===== src/rtl/network_pkg.sv =====
// Shared definitions for the network sequencer: default bitstream length,
// counter width derivation and the sequencer state encoding.
package network_pkg;

    localparam int WEIGHT_LENGTH_DEF = 128;

    // A counter must hold WEIGHT_LENGTH itself, hence the +1.
    function automatic int cnt_width(input int wl);
        return $clog2(wl + 1);
    endfunction

    typedef enum logic [2:0] {
        IDLE,
        CLEAR,
        RUN,
        DRAIN,
        DONE
    } seq_state_t;

endpackage


===== src/rtl/bitstream_counter.sv =====
// Counts ones on a single network output bitstream while sampling is enabled.
// The count saturates at WEIGHT_LENGTH so it can never wrap.
module bitstream_counter
    import network_pkg::*;
#(
    parameter int WEIGHT_LENGTH = WEIGHT_LENGTH_DEF,
    parameter int CNT_W         = cnt_width(WEIGHT_LENGTH)
) (
    input  logic             clk,
    input  logic             rst,
    input  logic             clear,
    input  logic             sample,
    input  logic             stream_bit,
    output logic [CNT_W-1:0] count
);

    localparam logic [CNT_W-1:0] CNT_MAX = CNT_W'(WEIGHT_LENGTH);

    function automatic logic [CNT_W-1:0] sat_inc(input logic [CNT_W-1:0] c);
        return (c == CNT_MAX) ? c : c + 1'b1;
    endfunction

    always_ff @(posedge clk) begin
        if (rst || clear) begin
            count <= '0;
        end else if (sample && stream_bit) begin
            count <= sat_inc(count);
        end
    end

endmodule


===== src/rtl/network_sequencer.sv =====
// Drives one bitstream evaluation of a network: clear, WEIGHT_LENGTH enable
// cycles, drain of the network latency, then a held result handshake.
module network_sequencer
    import network_pkg::*;
#(
    parameter  int OUTPUT_SIZE   = 1,
    parameter  int WEIGHT_LENGTH = WEIGHT_LENGTH_DEF,
    parameter  int NET_LAT       = 2,
    localparam int IDX_W         = (WEIGHT_LENGTH > 1) ? $clog2(WEIGHT_LENGTH) : 1,
    localparam int CNT_W         = cnt_width(WEIGHT_LENGTH)
) (
    input  logic                         clk,
    input  logic                         rst,
    input  logic                         start,
    output logic                         busy,
    output logic                         net_clr,
    output logic                         net_en,
    output logic [IDX_W-1:0]             bit_idx,
    input  logic [OUTPUT_SIZE-1:0]       net_bits,
    output logic [OUTPUT_SIZE*CNT_W-1:0] result,
    output logic                         result_valid,
    input  logic                         result_ready
);

    localparam int                 DRN_W      = (NET_LAT > 1) ? $clog2(NET_LAT) : 1;
    localparam logic [DRN_W-1:0]   DRAIN_LAST = DRN_W'((NET_LAT > 0) ? NET_LAT - 1 : 0);
    localparam logic [IDX_W-1:0]   IDX_LAST   = IDX_W'(WEIGHT_LENGTH - 1);

    seq_state_t       state;
    logic [DRN_W-1:0] drain_cnt;
    logic             sample_en;

    always_ff @(posedge clk) begin
        if (rst) begin
            state        <= IDLE;
            busy         <= 1'b0;
            net_clr      <= 1'b0;
            net_en       <= 1'b0;
            bit_idx      <= '0;
            result_valid <= 1'b0;
            drain_cnt    <= '0;
        end else begin
            net_clr <= 1'b0;
            case (state)
                IDLE: begin
                    if (start) begin
                        state   <= CLEAR;
                        busy    <= 1'b1;
                        net_clr <= 1'b1;
                    end
                end
                CLEAR: begin
                    state   <= RUN;
                    net_en  <= 1'b1;
                    bit_idx <= '0;
                end
                RUN: begin
                    if (bit_idx == IDX_LAST) begin
                        net_en    <= 1'b0;
                        bit_idx   <= '0;
                        drain_cnt <= '0;
                        // With no network latency the last sample lands this cycle.
                        if (NET_LAT == 0) begin
                            state        <= DONE;
                            result_valid <= 1'b1;
                        end else begin
                            state <= DRAIN;
                        end
                    end else begin
                        bit_idx <= bit_idx + 1'b1;
                    end
                end
                DRAIN: begin
                    if (drain_cnt == DRAIN_LAST) begin
                        state        <= DONE;
                        result_valid <= 1'b1;
                    end else begin
                        drain_cnt <= drain_cnt + 1'b1;
                    end
                end
                DONE: begin
                    if (result_ready) begin
                        state        <= IDLE;
                        busy         <= 1'b0;
                        result_valid <= 1'b0;
                    end
                end
                default: state <= IDLE;
            endcase
        end
    end

    // Delayed copy of net_en that lines up with the network's output bits.
    if (NET_LAT == 0) begin : g_no_lat
        assign sample_en = net_en;
    end else begin : g_lat
        logic [NET_LAT-1:0] vld_p;
        always_ff @(posedge clk) begin
            if (rst) begin
                vld_p <= '0;
            end else begin
                vld_p[0] <= net_en;
                for (int i = 1; i < NET_LAT; i++) begin
                    vld_p[i] <= vld_p[i-1];
                end
            end
        end
        assign sample_en = vld_p[NET_LAT-1];
    end

    for (genvar g = 0; g < OUTPUT_SIZE; g++) begin : g_cnt
        bitstream_counter #(
            .WEIGHT_LENGTH(WEIGHT_LENGTH),
            .CNT_W        (CNT_W)
        ) u_cnt (
            .clk       (clk),
            .rst       (rst),
            .clear     (net_clr),
            .sample    (sample_en),
            .stream_bit(net_bits[g]),
            .count     (result[g*CNT_W +: CNT_W])
        );
    end

endmodule


===== config.mk =====
export PLATFORM = asap7
export DESIGN_NAME = network_sequencer
export DESIGN_NICKNAME = d
export VERILOG_FILES = /design/src/rtl/network_pkg.sv /design/src/rtl/bitstream_counter.sv /design/src/rtl/network_sequencer.sv
export SDC_FILE = /design/constraint.sdc
export NUM_CORES = 1
export LEC_CHECK = 0
export BUFFER_PORTS_ARGS = -buffer_cell BUFx4_ASAP7_75t_R
export CAP_MARGIN = 15
export CORE_MARGIN = 1
export CORE_UTILIZATION = 45
export CORNER = WC
export CTS_CLUSTER_SIZE = 25
export DETAILED_ROUTE_END_ITERATION = 8
export PLACE_DENSITY = 0.74
export SLEW_MARGIN = 0
export SYNTH_ARGS = -nofsm -noshare
export SYNTH_HDL_FRONTEND = slang
export SYNTH_SLANG_ARGS = --single-unit

===== constraint.sdc =====
# times in ps, capacitances in fF
create_clock -name clk -period 681 [get_ports clk]
set_clock_uncertainty 20 [all_clocks]
set_input_delay 102.15 -clock clk [delete_from_list [all_inputs] [get_ports clk]]
set_output_delay 102.15 -clock clk [all_outputs]
set_load 0.5 [all_outputs]

===== asap7_excerpts/config.mk =====
# Excerpt of asap7/config.mk
# The design's config.mk overrides what is set with ?=.
export DONT_USE_CELLS          = *x1p*_ASAP7* *xp*_ASAP7*
export DONT_USE_CELLS          += SDF* ICG*
export IO_PLACER_H             ?= M4
export IO_PLACER_V             ?= M5
export PLACE_DENSITY ?= 0.60
export MIN_ROUTING_LAYER       ?= M2
export MIN_CLK_ROUTING_LAYER   ?= M4
export MAX_ROUTING_LAYER       ?= M7

===== asap7_excerpts/tech.lef =====
# Excerpt of asap7/lef/asap7_tech_1x_201209.lef
LAYER M2
  TYPE ROUTING ;
  DIRECTION HORIZONTAL ;
  WIDTH 0.018 ;
  PITCH 0.045 0.036 ;
END M2
LAYER M3
  TYPE ROUTING ;
  DIRECTION VERTICAL ;
  PITCH 0.036 ;
  WIDTH 0.018 ;
END M3
LAYER M4
  TYPE ROUTING ;
  DIRECTION HORIZONTAL ;
  PITCH 0.048 ;
  WIDTH 0.024 ;
END M4
LAYER M5
  TYPE ROUTING ;
  DIRECTION VERTICAL ;
  PITCH 0.048 ;
  WIDTH 0.024 ;
END M5
LAYER M6
  TYPE ROUTING ;
  DIRECTION HORIZONTAL ;
  PITCH 0.064 ;
  WIDTH 0.032 ;
END M6
LAYER M7
  TYPE ROUTING ;
  DIRECTION VERTICAL ;
  PITCH 0.064 ;
  WIDTH 0.032 ;
  TYPE ROUTING ;
  DIRECTION VERTICAL ;
END M7
# Excerpt of asap7/lef/asap7sc7p5t_28_R_1x_220121a.lef
SITE asap7sc7p5t
  CLASS CORE ;
  SIZE 0.054 BY 0.270 ;
END asap7sc7p5t

===== asap7_excerpts/setRC.tcl =====
# Excerpt of asap7/setRC.tcl
# Resistance in kohm and capacitance in fF, per um of wire. Final timing uses extracted values instead.
set_layer_rc -layer M2 -resistance 4.62311E-02 -capacitance 1.84542E-01
set_layer_rc -layer M3 -resistance 3.63251E-02 -capacitance 1.53955E-01
set_layer_rc -layer M4 -resistance 2.03083E-02 -capacitance 1.89434E-01
set_layer_rc -layer M5 -resistance 1.93005E-02 -capacitance 1.71593E-01
set_layer_rc -layer M6 -resistance 1.18619E-02 -capacitance 1.76146E-01
set_layer_rc -layer M7 -resistance 1.25311E-02 -capacitance 1.47030E-01
set_wire_rc -signal -resistance 3.23151E-02 -capacitance 1.73323E-01
set_wire_rc -clock -resistance 5.13971E-02 -capacitance 1.44549E-01

===== asap7_excerpts/cells.lib =====
/* An excerpt, not the whole library; the values are those that the flow read. It holds, for a
   selection of cell families, the type with the most instances after synthesis of run 1. It also
   covers part of the worst setup path after synthesis of run 1. Some of that path's arcs have their
   delay table, with only the index points near the path's slews and loads. All files have the units
   and conditions of the first. Other cells, attributes and tables are omitted. */
/* asap7/lib/NLDM/asap7sc7p5t_INVBUF_RVT_SS_nldm_220122.lib.gz */
library (asap7sc7p5t_INVBUF_RVT_SS_nldm_211120) {
  delay_model : table_lookup;
  capacitive_load_unit (1,ff);
  leakage_power_unit : "1pW";
  time_unit : "1ps";
  voltage_unit : "1V";
  nom_temperature : 100;
  nom_voltage : 0.63;
  operating_conditions (PVT_0P63V_100C) {
    process : 1;
    temperature : 100;
    voltage : 0.63;
  }
  lu_table_template (delay_template_7x7_x1) {
    variable_1 : input_net_transition;
    variable_2 : total_output_net_capacitance;
  }
  cell (BUFx6f_ASAP7_75t_R) {
    area : 0.1458;
    pin (Y) {
      direction : output;
      function : "A";
      timing () {
        related_pin : "A";
        timing_sense : positive_unate;
        timing_type : combinational;
        cell_fall (delay_template_7x7_x1) {
          index_1 ("20, 40, 80");
          index_2 ("2.88, 5.76, 11.52");
          values ( \
            "28.8082, 32.1925, 37.8381", \
            "35.6888, 39.0962, 44.7122", \
            "45.8207, 49.4843, 55.4354" \
          );
        }
      }
    }
    pin (A) {
      direction : input;
      capacitance : 1.11924;
      rise_capacitance : 1.11924;
      fall_capacitance : 1.11802;
    }
  }
  cell (INVx1_ASAP7_75t_R) {
    area : 0.04374;
    leakage_power () {
      value : 707.158;
    }
    pin (Y) {
      direction : output;
      function : "!A";
    }
    pin (A) {
      direction : input;
      capacitance : 0.578766;
      rise_capacitance : 0.578766;
      fall_capacitance : 0.578112;
    }
  }
}
/* asap7/lib/NLDM/asap7sc7p5t_OA_RVT_SS_nldm_211120.lib.gz */
library (asap7sc7p5t_OA_RVT_SS_nldm_211120) {
  lu_table_template (delay_template_7x7_x1) {
    variable_1 : input_net_transition;
    variable_2 : total_output_net_capacitance;
  }
  cell (OA211x2_ASAP7_75t_R) {
    area : 0.11664;
    pin (Y) {
      direction : output;
      function : "(A1 * B * C) + (A2 * B * C)";
      timing () {
        related_pin : "A2";
        timing_sense : positive_unate;
        timing_type : combinational;
        cell_fall (delay_template_7x7_x1) {
          index_1 ("20, 40, 80");
          index_2 ("1.44, 2.88");
          values ( \
            "52.4528, 58.554", \
            "58.2497, 64.3504", \
            "70.5449, 76.6304" \
          );
        }
      }
    }
    pin (A1) {
      direction : input;
      capacitance : 0.452518;
      rise_capacitance : 0.450054;
      fall_capacitance : 0.452518;
    }
    pin (A2) {
      direction : input;
      capacitance : 0.481403;
      rise_capacitance : 0.481403;
      fall_capacitance : 0.480953;
    }
    pin (B) {
      direction : input;
      capacitance : 0.364942;
      rise_capacitance : 0.364942;
      fall_capacitance : 0.359935;
    }
    pin (C) {
      direction : input;
      capacitance : 0.375156;
      rise_capacitance : 0.375156;
      fall_capacitance : 0.368269;
    }
  }
}
/* asap7/lib/NLDM/asap7sc7p5t_SEQ_RVT_SS_nldm_220123.lib */
library (asap7sc7p5t_SEQ_RVT_SS_nldm_220123) {
  lu_table_template (delay_template_7x7) {
    variable_1 : input_net_transition;
    variable_2 : total_output_net_capacitance;
  }
  cell (DFFHQNx1_ASAP7_75t_R) {
    area : 0.2916;
    leakage_power () {
      value : 3148.24;
    }
    pin (QN) {
      direction : output;
      function : "IQN";
      timing () {
        related_pin : "CLK";
        timing_sense : non_unate;
        timing_type : rising_edge;
        cell_fall (delay_template_7x7) {
          index_1 ("5, 10");
          index_2 ("1.44, 2.88, 5.76");
          values ( \
            "77.2515, 90.3294, 109.369", \
            "79.0601, 92.1511, 111.196" \
          );
        }
      }
    }
    pin (CLK) {
      direction : input;
      capacitance : 0.446638;
      rise_capacitance : 0.446567;
      fall_capacitance : 0.446638;
    }
    pin (D) {
      direction : input;
      capacitance : 0.524726;
      rise_capacitance : 0.524726;
      fall_capacitance : 0.518657;
    }
    ff (IQN,IQNN) {
      clocked_on : "CLK";
      next_state : "!D";
    }
  }
}
/* asap7/lib/NLDM/asap7sc7p5t_SIMPLE_RVT_SS_nldm_211120.lib.gz */
library (asap7sc7p5t_SIMPLE_RVT_SS_nldm_211120) {
  lu_table_template (delay_template_7x7_x1) {
    variable_1 : input_net_transition;
    variable_2 : total_output_net_capacitance;
  }
  cell (OR3x1_ASAP7_75t_R) {
    area : 0.08748;
    leakage_power () {
      value : 1201.74;
    }
    pin (Y) {
      direction : output;
      function : "(A) + (B) + (C)";
      timing () {
        related_pin : "C";
        timing_sense : positive_unate;
        timing_type : combinational;
        cell_fall (delay_template_7x7_x1) {
          index_1 ("20, 40");
          index_2 ("0.72, 1.44, 2.88");
          values ( \
            "46.2898, 51.8108, 60.8392", \
            "49.9615, 55.4759, 64.4735" \
          );
        }
      }
    }
    pin (A) {
      direction : input;
      capacitance : 0.549179;
      rise_capacitance : 0.549179;
      fall_capacitance : 0.548439;
    }
    pin (B) {
      direction : input;
      capacitance : 0.510903;
      rise_capacitance : 0.504309;
      fall_capacitance : 0.510903;
    }
    pin (C) {
      direction : input;
      capacitance : 0.511424;
      rise_capacitance : 0.50249;
      fall_capacitance : 0.511424;
    }
  }
  cell (OR5x1_ASAP7_75t_R) {
    area : 0.11664;
    pin (Y) {
      direction : output;
      function : "(A) + (B) + (C) + (D) + (E)";
      timing () {
        related_pin : "E";
        timing_sense : positive_unate;
        timing_type : combinational;
        cell_fall (delay_template_7x7_x1) {
          index_1 ("20, 40, 80");
          index_2 ("1.44, 2.88");
          values ( \
            "80.7947, 91.9709", \
            "83.8743, 95.0801", \
            "89.0235, 100.183" \
          );
        }
      }
    }
    pin (A) {
      direction : input;
      capacitance : 0.483058;
      rise_capacitance : 0.483058;
      fall_capacitance : 0.480976;
    }
    pin (B) {
      direction : input;
      capacitance : 0.434739;
      rise_capacitance : 0.428503;
      fall_capacitance : 0.434739;
    }
    pin (C) {
      direction : input;
      capacitance : 0.433194;
      rise_capacitance : 0.425076;
      fall_capacitance : 0.433194;
    }
    pin (D) {
      direction : input;
      capacitance : 0.434474;
      rise_capacitance : 0.424912;
      fall_capacitance : 0.434474;
    }
    pin (E) {
      direction : input;
      capacitance : 0.47167;
      rise_capacitance : 0.461119;
      fall_capacitance : 0.47167;
    }
  }
}

# [Word level (Yosys, flattened, before mapping)]
# Cells that the tools add are included.
[totals] latchBits=0 ramBits=0 regBits=25 word_cells=55 inputBits=5 out_inout_bits=19 romBits=0 n_memories=0
[classes] n_mux=17 n_shift=0 add_sub_neg=3 n_mul=0 magnitude_cmp=0 n_div=0 eq_ne=10 bitwise=2 n_reduce_logical=14
[op_table] op="$pmux 3 s5" n=1
[op_table] op="$pmux 7 s2" n=1
[op_table] op="$mux 3" n=4
[op_table] op="$add 8x1->8 const B" n=1
[op_table] op="$eq 8x8->1 const B" n=1
[op_table] op="$ne 2x2->1 const B" n=4
[op_table] op="$pmux 1 s2" n=4
[op_table] op="$reduce_bool 2->1" n=4
[op_table] op="$add 7x1->7 const B" n=1
[op_table] op="$eq 7x7->1 const B" n=1
[op_table] op="$mux 7" n=1
[op_table] op="$eq 3x2->1 const B" n=2
[op_table] op="$mux 1" n=6
[op_table] op="$reduce_and 2->1" n=3
[op_table] op="$reduce_and 3->1" n=2
[op_table] op="$reduce_and 4->1" n=1
[op_table] op="$eq 3x1->1 const B" n=1
[op_table] op="$eq 3x3->1 const B" n=1
[op_table] op="$logic_not 3->1" n=1
[op_table] op="$not 1->1" n=2
[op_table] op="$reduce_or 2->1" n=1
[op_table] op="$add 1x1->1 const B" n=1
[op_table] op="$logic_and 1x1->1" n=1
[op_table] op="$logic_or 1x1->1" n=1

# [Depth between registers and ports, before layout]
# Gate-level depths: netlist of run 1.
[depth] ltp_word=3 mapped_depth=6 mapped_depth_nobuf=4

# [Modules after synthesis]
# Synthesis of run 1 repeated with hierarchy kept, for this count alone.
[unflattened] cells_unflattened=149 hier_area_um2=18.517
[modules_own_cells] mod="network_sequencer" seq_area_each_um2=4.957 instances=1 area_each_um2=12.801 cells_each=103
[modules_own_cells] mod="bitstream_counter" seq_area_each_um2=2.333 instances=1 area_each_um2=5.715 cells_each=46

# [Worst setup path after synthesis of run 1]
# Ideal clock, no wire load.
[synth_timing] kind="reg-to-reg" from="register bit_idx[2]" to="register bit_idx[6]" stages_incl_launch_ff=6 arrival_ps=376.6 synth_period_minus_slack_ps=404.6 setup_slack_ps=276.4 required_time_ps=653.1 path_cell_list="DFFHQNx1 -> OR5x1 -> OA211x2 -> OR3x1 -> OA211x2 -> BUFx6f"
[synth_via] elab_chain_len=3
[synth_rtl] element="start: declaration" line="network_sequencer.sv:18" rtl="output logic [IDX_W-1:0] bit_idx,"
[synth_rtl] element="start signal: assignment" line="network_sequencer.sv:70" rtl="bit_idx <= bit_idx + 1'b1;"
[synth_rtl] element="$add 7x1->7 or $eq 7x7->1 (tied branches)" line="network_sequencer.sv:70, network_sequencer.sv:58"
[synth_rtl] element="$mux 7 *" line="network_sequencer.sv:58" rtl="if (bit_idx == IDX_LAST) begin"
[synth_rtl] element="$pmux 7 s2 *" line="network_sequencer.sv:44" rtl="case (state)"
# Mark *: on every way between the ends. The rest lies on a longest branch, timed or not.
# A chain may end at the register's enable or synchronous reset.

# [Worst setup path after layout of run 1]
[layout_timing] from="register state[1]" to="register state[0]"
[layout_via] elab_chain_len=3
[layout_rtl] element="start: declaration" line="network_sequencer.sv:29" rtl="seq_state_t state;"
[layout_rtl] element="start signal: assignment" line="network_sequencer.sv:35" rtl="state <= IDLE;"
[layout_rtl] element="start signal: assignment" line="network_sequencer.sv:47" rtl="state <= CLEAR;"
[layout_rtl] element="start signal: assignment" line="network_sequencer.sv:53" rtl="state <= RUN;"
[layout_rtl] element="$eq 3x2->1 (tied with other cells)" line="network_sequencer.sv:44"
[layout_rtl] element="$ne 2x2->1 (no line)"
[layout_rtl] element="$reduce_and 4->1 (no line)"
# Several ways; a longest one is shown, not always the timed one.

# [Cells and area after synthesis of run 1, for the excerpt's cell types]
[synth_cells_by_type] lib_cell="INVx1" n=30 total_area_um2=1.312
[synth_cells_by_type] lib_cell="DFFHQNx1" n=25 total_area_um2=7.290
[synth_cells_by_type] lib_cell="OR3x1" n=12 total_area_um2=1.050
[synth_cells_by_type] lib_cell="OA211x2" n=8 total_area_um2=0.933
[synth_cells_by_type] lib_cell="BUFx6f" n=2 total_area_um2=0.292
[synth_cells_by_type] lib_cell="OR5x1" n=1 total_area_um2=0.117
[synth_cells_by_type] lib_cell="types not in the excerpt (22)" n=79 total_area_um2=7.917
[synth_cells_by_type] lib_cell="all cells" n=157 total_area_um2=18.910

# [Worst setup path after synthesis of run 1, arc by arc]
# Ideal clock, no wire load.
[synth_launch] kind="reg-to-reg" launch_clk_at_ps=0.0
[synth_path_arcs] lib_cell="DFFHQNx1" pins="CLK->QN" edges="rise->fall" input_slew_ps=0.0 load_cap_fF=4.24 arc_delay_ps=97.5 out_arrival_ps=97.5
[synth_path_arcs] lib_cell="OR5x1" pins="E->Y" edges="fall->fall" input_slew_ps=67.6 load_cap_fF=2.09 arc_delay_ps=92.5 out_arrival_ps=190.0
[synth_path_arcs] lib_cell="OA211x2" pins="A2->Y" edges="fall->fall" input_slew_ps=41.2 load_cap_fF=1.55 arc_delay_ps=59.1 out_arrival_ps=249.1
[synth_path_arcs] lib_cell="OR3x1" pins="C->Y" edges="fall->fall" input_slew_ps=25.1 load_cap_fF=0.96 arc_delay_ps=49.1 out_arrival_ps=298.1
[synth_path_arcs] lib_cell="OA211x2" pins="A2->Y" edges="fall->fall" input_slew_ps=21.4 load_cap_fF=1.12 arc_delay_ps=51.5 out_arrival_ps=349.6
[synth_path_arcs] lib_cell="BUFx6f" pins="A->Y" edges="fall->fall" input_slew_ps=22.9 load_cap_fF=0.52 arc_delay_ps=27.0 out_arrival_ps=376.6
[synth_path_end] arrival_ps=376.6 required_time_ps=653.1 setup_slack_ps=276.4

==> run summary, run 1 <==
Fin nets: 179
Max-cap check violation count: 0
Final Power: 87.9 uW
Final Hold Vio Count: 0
GRT Residual Overflow: 0
CTS Root Cell: BUFx2
YS warnings: 1
Chip width: 8.48 um
Data required time of the critical path: 715 ps
Final Cycle Share: 63.0%
RePlAce Congestion: 0.522
Fraction of layout cells with a size suffix above 1: 32.9%
Worst-skew pair later-pin latency: 75 ps
Pre-antenna DRT Iters: 2
CP arrival: 463 ps
Worst Setup Path Type: flop to flop
Commonest cells after routing, fill and taps aside: 30 x INVx1, 25 x DFFHQNx1, 23 x BUFx4
Vias in the first global route: 1248
Synth area leaders: DFFHQNx1 39%, INVx1 6.9%, OR3x1 5.6%
CP endpoint kind: flop
I/O pins: 24
Non-Filler Instances: 219
Tot GR Track Use: 5.87%
Achievable Freq: 2330 MHz
Dpl cells: 215
Dpl hpwl: 253 um
Fin area: 22.3 um2
CTS tree: built
Crit path max fanout: 12
Final core occ: 55.8%
Avg Synthesized Cell Area: 0.120 um2
Post-route ant nets: 0
Rows: 23
Register area share after synthesis: 38.6%
Max-slew violation count: 0
Largest area contributor in the netlist: DFFHQNx1
First DRT Iteration DRCs: 27
Hold Buf Count CTS: 0
Core box area: 39.9 um2
Die height: 8.48 um
Initial Utilization: 47.4%
Final worst slack: 252 ps
Setup TNS: 0 ps
Port Buf Inserts: 23
Seq cells post-synth: 25
Power per cell area: 3950 nW/um2
Dpl ws: 261 ps
Lkg Pwr: 317 nW
Max H-tree Level: 1
Via density: 6.13
CTS Buf Count: 3
Slew @ Worst Pin: 144 ps
Endpoints failing setup: 0
Synthesized area: 18.9 um2
Drt wl/cell: 1.47 um
Peak supply drop: 1.65 mV
Clk buf depth: 2
RSZ-0062 raised after global routing: false
# Post-CTS Setup Buffers: 0
Post-synth top area share: 38.6%
# diodes: 0
Kind of start point of the critical path: flop
Pin count of the biggest net entering global routing: 16
First-pass GRT wire length: 535 um
Hold WS: 29.5 ps
Hold WC Path Type: input pin to flop
Commonest non-fill, non-tap cell in the layout: INVx1
Vias post-DR: 1343
Status: completed
Yosys cell types: 28
Rel. slew slack: 55.0%
Post-synthesis cell count: 157
Clock sinks: 25
P&R area growth vs syn: 17.8%
Die ar.: 71.9 um2
Worst-path clk slew: 69 ps
Placed Area: 21.6 um2
DRT Wirelength: 321 um
Post-route minimum period: 429 ps
CTS-repair resized insts: 0
Drc violations: 0
Syn nets: 162
==> registers in the layout, summed over array words and instances (netlist names) <==
name / count
g_cnt.u_cnt.count: 8
bit_idx: 7
state: 3
g_lat.vld_p: 2
busy: 1
drain_cnt: 1
net_clr: 1
net_en: 1
result_valid: 1
==> cells in the mapped netlist (all sizes together) <==
library cell,count
NOR3,1
XOR2,1
AOI211,1
AND4,2
NOR2,6
NAND3,1
AND3,6
XNOR2,2
DFFHQN,25
OR2,2
OA21,6
AO21,7
OR4,8
OR3,12
OAI21,1
AO32,1
BUF,11
AND2,8
OA211,8
AOI21,7
NAND2,7
AND5,2
OR5,1
INV,30
OAI22,1
==> worst max-delay path, stage by stage, from the launching register on <==
cell	delay, ps
DFFHQNx1	150
INVx1	66
OA211x2	80
OR4x2	72
AOI21x1	19
==> layout make-up <==
cell class | count | area, um2
clock buffer | 4 | 0.656
fill | 203 | 17.6
inverter | 30 | 1.31
multi-input combinational | 91 | 9.33
sequential | 25 | 7.29
tap | 46 | 1.34
timing repair buffer | 23 | 2.35
==> where the power goes <==
part           internal, mW  total, mW  switching, mW
sequential           0.0381     0.0419        0.00372
clock                0.0151     0.0259         0.0107
combinational        0.0104     0.0202        0.00953
total                0.0636     0.0879         0.0240
==> final timing paths <==
check | start | end | slack (ps) | cells past startpoint
worst max-delay path | state[1]$_SDFFE_PP0P_ | state[0]$_SDFFE_PP0P_ | 252 | 4
worst min-delay path | rst | bit_idx[1]$_SDFFE_PP0P_ | 30 | 2
worst max register to register | state[1]$_SDFFE_PP0P_ | state[0]$_SDFFE_PP0P_ | 252 | 4
worst min register to register | g_lat.vld_p[0]$_SDFF_PP0_ | g_lat.vld_p[1]$_SDFF_PP0_ | 51 | 1
==> cells by family (layout without fill, tap and decap cells) <==
family	Yosys count	after routing	synth area share, %
simple gates	56	56	28.1
buf+inv	41	57	12.1
compound gates	32	32	18.7
flops	25	25	38.6
xor+xnor	3	3	2.54
==> layer usage <==
metal  part of all wire [%]  global-route usage [%]  routed length (um)
M3                       47                    11.5                 151
M6                        0                       0                   0
M7                        0                       0                   0
M4                      9.3                    2.26                  30
M5                      2.5                    1.69                   8
M2                       41                    13.2                 131
Note: power is estimated with default switching activity, not from simulation.
==> run 2, diff against run 1 <==
ABC_AREA = 1   (was default)
PLACE_DENSITY = 0.77   (was 0.74)
clock period = 346 ps   (was 681 ps; I/O delays follow)
==> run 2 against run 1 <==
Against the previous run: critical path depth up 2; utilization up 1.6 points; final area up 10%; combinational power up 74%; largest cell class unchanged; highest routed layer unchanged; clock power up 10%; synthesized cell count up 3.8%.
==> run summary, run 2 <==
Final worst slack: 6.21 ps (-246 ps)
P&R area growth vs syn: 24.3%
Port Buf Inserts: 23 (unchanged)
Fin nets: 207 (+16%)
Hold WC Path Type: input pin to flop
Post-synth top area share: 37.0% (-1.6 points)
Syn nets: 168 (+3.7%)
RSZ-0062 raised after global routing: true
DRT Wirelength: 318 um (-0.93%)
Achievable Freq: 2940 MHz (+26%)
Commonest cells in the netlist: 29 x INVx1, 25 x DFFHQNx1, 19 x NAND2x1, 15 x NOR2x1, 11 x AOI21x1
Count leader, synth: INVx1
Dpl cells: 241 (+12%)
Regs by FF count: g_cnt.u_cnt.count: 8 flops, bit_idx: 7 flops, state: 3 flops
Max-cap check violation count: 0 (unchanged)
Post-route minimum period: 340 ps (-89.3 ps)
Power per cell area: 5680 nW/um2 (+44%)
Clock sinks: 25 (unchanged)
Core box area: 42.7 um2 (+7.0%)
Non-Filler Instances: 249 (+14%)
CP arrival: 397 ps (-66 ps)
Register area: 7.29 um2 (unchanged)
Via density: 5.51 (-10%)
Post-synthesis cell count: 163 (+3.8%)
Placed Area: 23.9 um2 (+11%)
Final Cycle Share: 98.2% (+35 points)
Post-route ant nets: 0 (unchanged)
Max-slew violation count: 0 (unchanged)
YS warnings: 1 (unchanged)
Pin count of the biggest net entering global routing: 14 (-2)
Status: completed
FILL cells: 235 (+16%)
Top FF cell, synth: DFFHQNx1
CTS Root Cell: BUFx2
Rows: 24 (+4.3%)
Clk buf depth: 2 (unchanged)
Die height: 8.62 um (+1.6%)
Synthesized area: 19.7 um2 (+4.2%)
Die ar.: 74.3 um2 (+3.2%)
Initial Utilization: 46.2% (-1.2 points)
First-pass GRT wire length: 546 um (+2.1%)
Largest area contributor in the netlist: DFFHQNx1
Lkg Pwr: 354 nW (+12%)
Crit path from: state[1]$_SDFFE_PP0P_
Avg Synthesized Cell Area: 0.121 um2 (+0.40%)
Worst-path clk slew: 64 ps (-5 ps)
Yosys cell types: 28 (unchanged)
Kind of start point of the critical path: flop
Worst Setup Path Type: flop to flop
Worst-skew pair later-pin latency: 73 ps (-2 ps)
Area of the multi-input gates: 10.4 um2 (+12%)
Drc violations: 0 (unchanged)
Reg-to-Reg Start: state[1]$_SDFFE_PP0P_
Synth area leaders: DFFHQNx1 37%, NAND2x1 8.4%, NOR2x1 6.7%
Number of flip-flops in the largest register: 8 (unchanged)
Dpl hpwl: 265 um (+4.7%)
Fraction of layout cells with a size suffix above 1: 36.8% (+3.9 points)
I/O pins: 24 (unchanged)
Commonest cells after routing, fill and taps aside: 28 x INVx1, 25 x DFFHQNx1, 23 x BUFx4
Seq cells post-synth: 25 (unchanged)
Dpl ws: 10.0 ps (-251 ps)
Largest Register: g_cnt.u_cnt.count
Data required time of the critical path: 404 ps (-312 ps)
First DRT Iteration DRCs: 6 (-78%)
CTS Buf Count: 3 (unchanged)
GRT Residual Overflow: 0 (unchanged)
Vias in the first global route: 1388 (+11%)
Hold Startpoint: rst
Commonest non-fill, non-tap cell in the layout: INVx1
Register area share after synthesis: 37.0% (-1.6 points)
Slew @ Worst Pin: 99.8 ps (-44.3 ps)
Rel. slew slack: 68.8% (+14 points)
Pre-antenna DRT Iters: 2 (unchanged)
Chip width: 8.62 um (+1.6%)
Max H-tree Level: 1 (unchanged)
CP endpoint kind: flop
Drt wl/cell: 1.28 um (-13%)
Peak supply drop: 1.73 mV (+4.7%)
Vias post-DR: 1373 (+2.2%)
CTS tree: built
Tot GR Track Use: 5.58% (-0.29 points)
Async set-reset flop share out of synthesis: 0% (unchanged)
# diodes: 0 (unchanged)
Fin area: 24.5 um2 (+10%)
Crit path max fanout: 5 (-7)
RePlAce Congestion: 0.522 (about the same)
Endpoints failing setup: 0 (unchanged)
Final Hold Vio Count: 0 (unchanged)
==> run 2: changes by cell type after synthesis, moves of 4 or more <==
cell	change
OR4x1	-5
NOR2x1	+9
OR3x1	-9
NAND2x1	+12
OA211x2	-6
BUFx2	-5
AOI21x1	+4
==> run 2: where the power goes <==
group	total, mW	switching, mW	leakage (nW)	internal (mW)
Combinational	0.0351	0.0188	286	0.0160
Sequential	0.0755	0.00275	64.4	0.0727
Clock	0.0285	0.0193	3.77	0.00921
==> run 2: what timing repair did <==
action	4_1_cts	5_1_grt
setup endpoints to repair	1	11
setup buffers	0	3
hold buffers	2	0
pin swaps	0	5
gates resized for setup	1	1
hold endpoints to repair	6	0
==> run 2: per-stage QoR <==
| stage | utilization [%] | TNS (ps) | hold WS, ps | power [mW] |
|---|---|---|---|---|
| floorplan | - | -12.0 | 49.1 | 0.105 |
| global placement | 56.0 | 0 | 52.1 | 0.112 |
| detailed placement | 56.0 | 0 | 53.3 | 0.112 |
| CTS | 57.0 | 0 | 2.35 | 0.139 |
| global route | 57.4 | -31.9 | 0.517 | 0.144 |
| finish | 57.4 | 0 | 5.57 | 0.139 |
==> run 2: routing by layer <==
metal | track usage [%] | routed length [um]
M2 | 11.3 | 123
M3 | 12.0 | 169
M4 | 1.74 | 16
M5 | 1.88 | 8
M6 | 0 | 0
M7 | 0 | 0
==> run 2: worst paths after layout <==
check,endpoint,slack [ps],depth (start not counted)
min,net_en$_SDFFE_PP0P_,6,3
min reg2reg,g_lat.vld_p[1]$_SDFF_PP0_,47,1
max reg2reg,bit_idx[1]$_SDFFE_PP0P_,6,6
max,bit_idx[1]$_SDFFE_PP0P_,6,6
==> run 2: layout make-up <==
class                      count  area share (%)
tap                           48            5.71
multi-input combinational    100            42.6
inverter                      35            6.96
sequential                    25            29.7
timing repair buffer          37            13.8
clock buffer                   4            1.19
==> run 2: worst max-delay path: stages, from the launching register on <==
cell      delay, ps
DFFHQNx1        102
INVx1            38
OR3x2            70
NAND2x2          34
INVx3            18
AO21x1           33
AND2x2           30
==> run 2: cells by family after synthesis <==
kind of cell / count (synthesis) / synth area share (%)
AOI/OAI and AO/OA: 33 / 18.6
buffers and inverters: 38 / 10.1
and+or+nand+nor: 65 / 32.8
xor gates and xnor gates: 2 / 1.63
DFF: 25 / 37.0
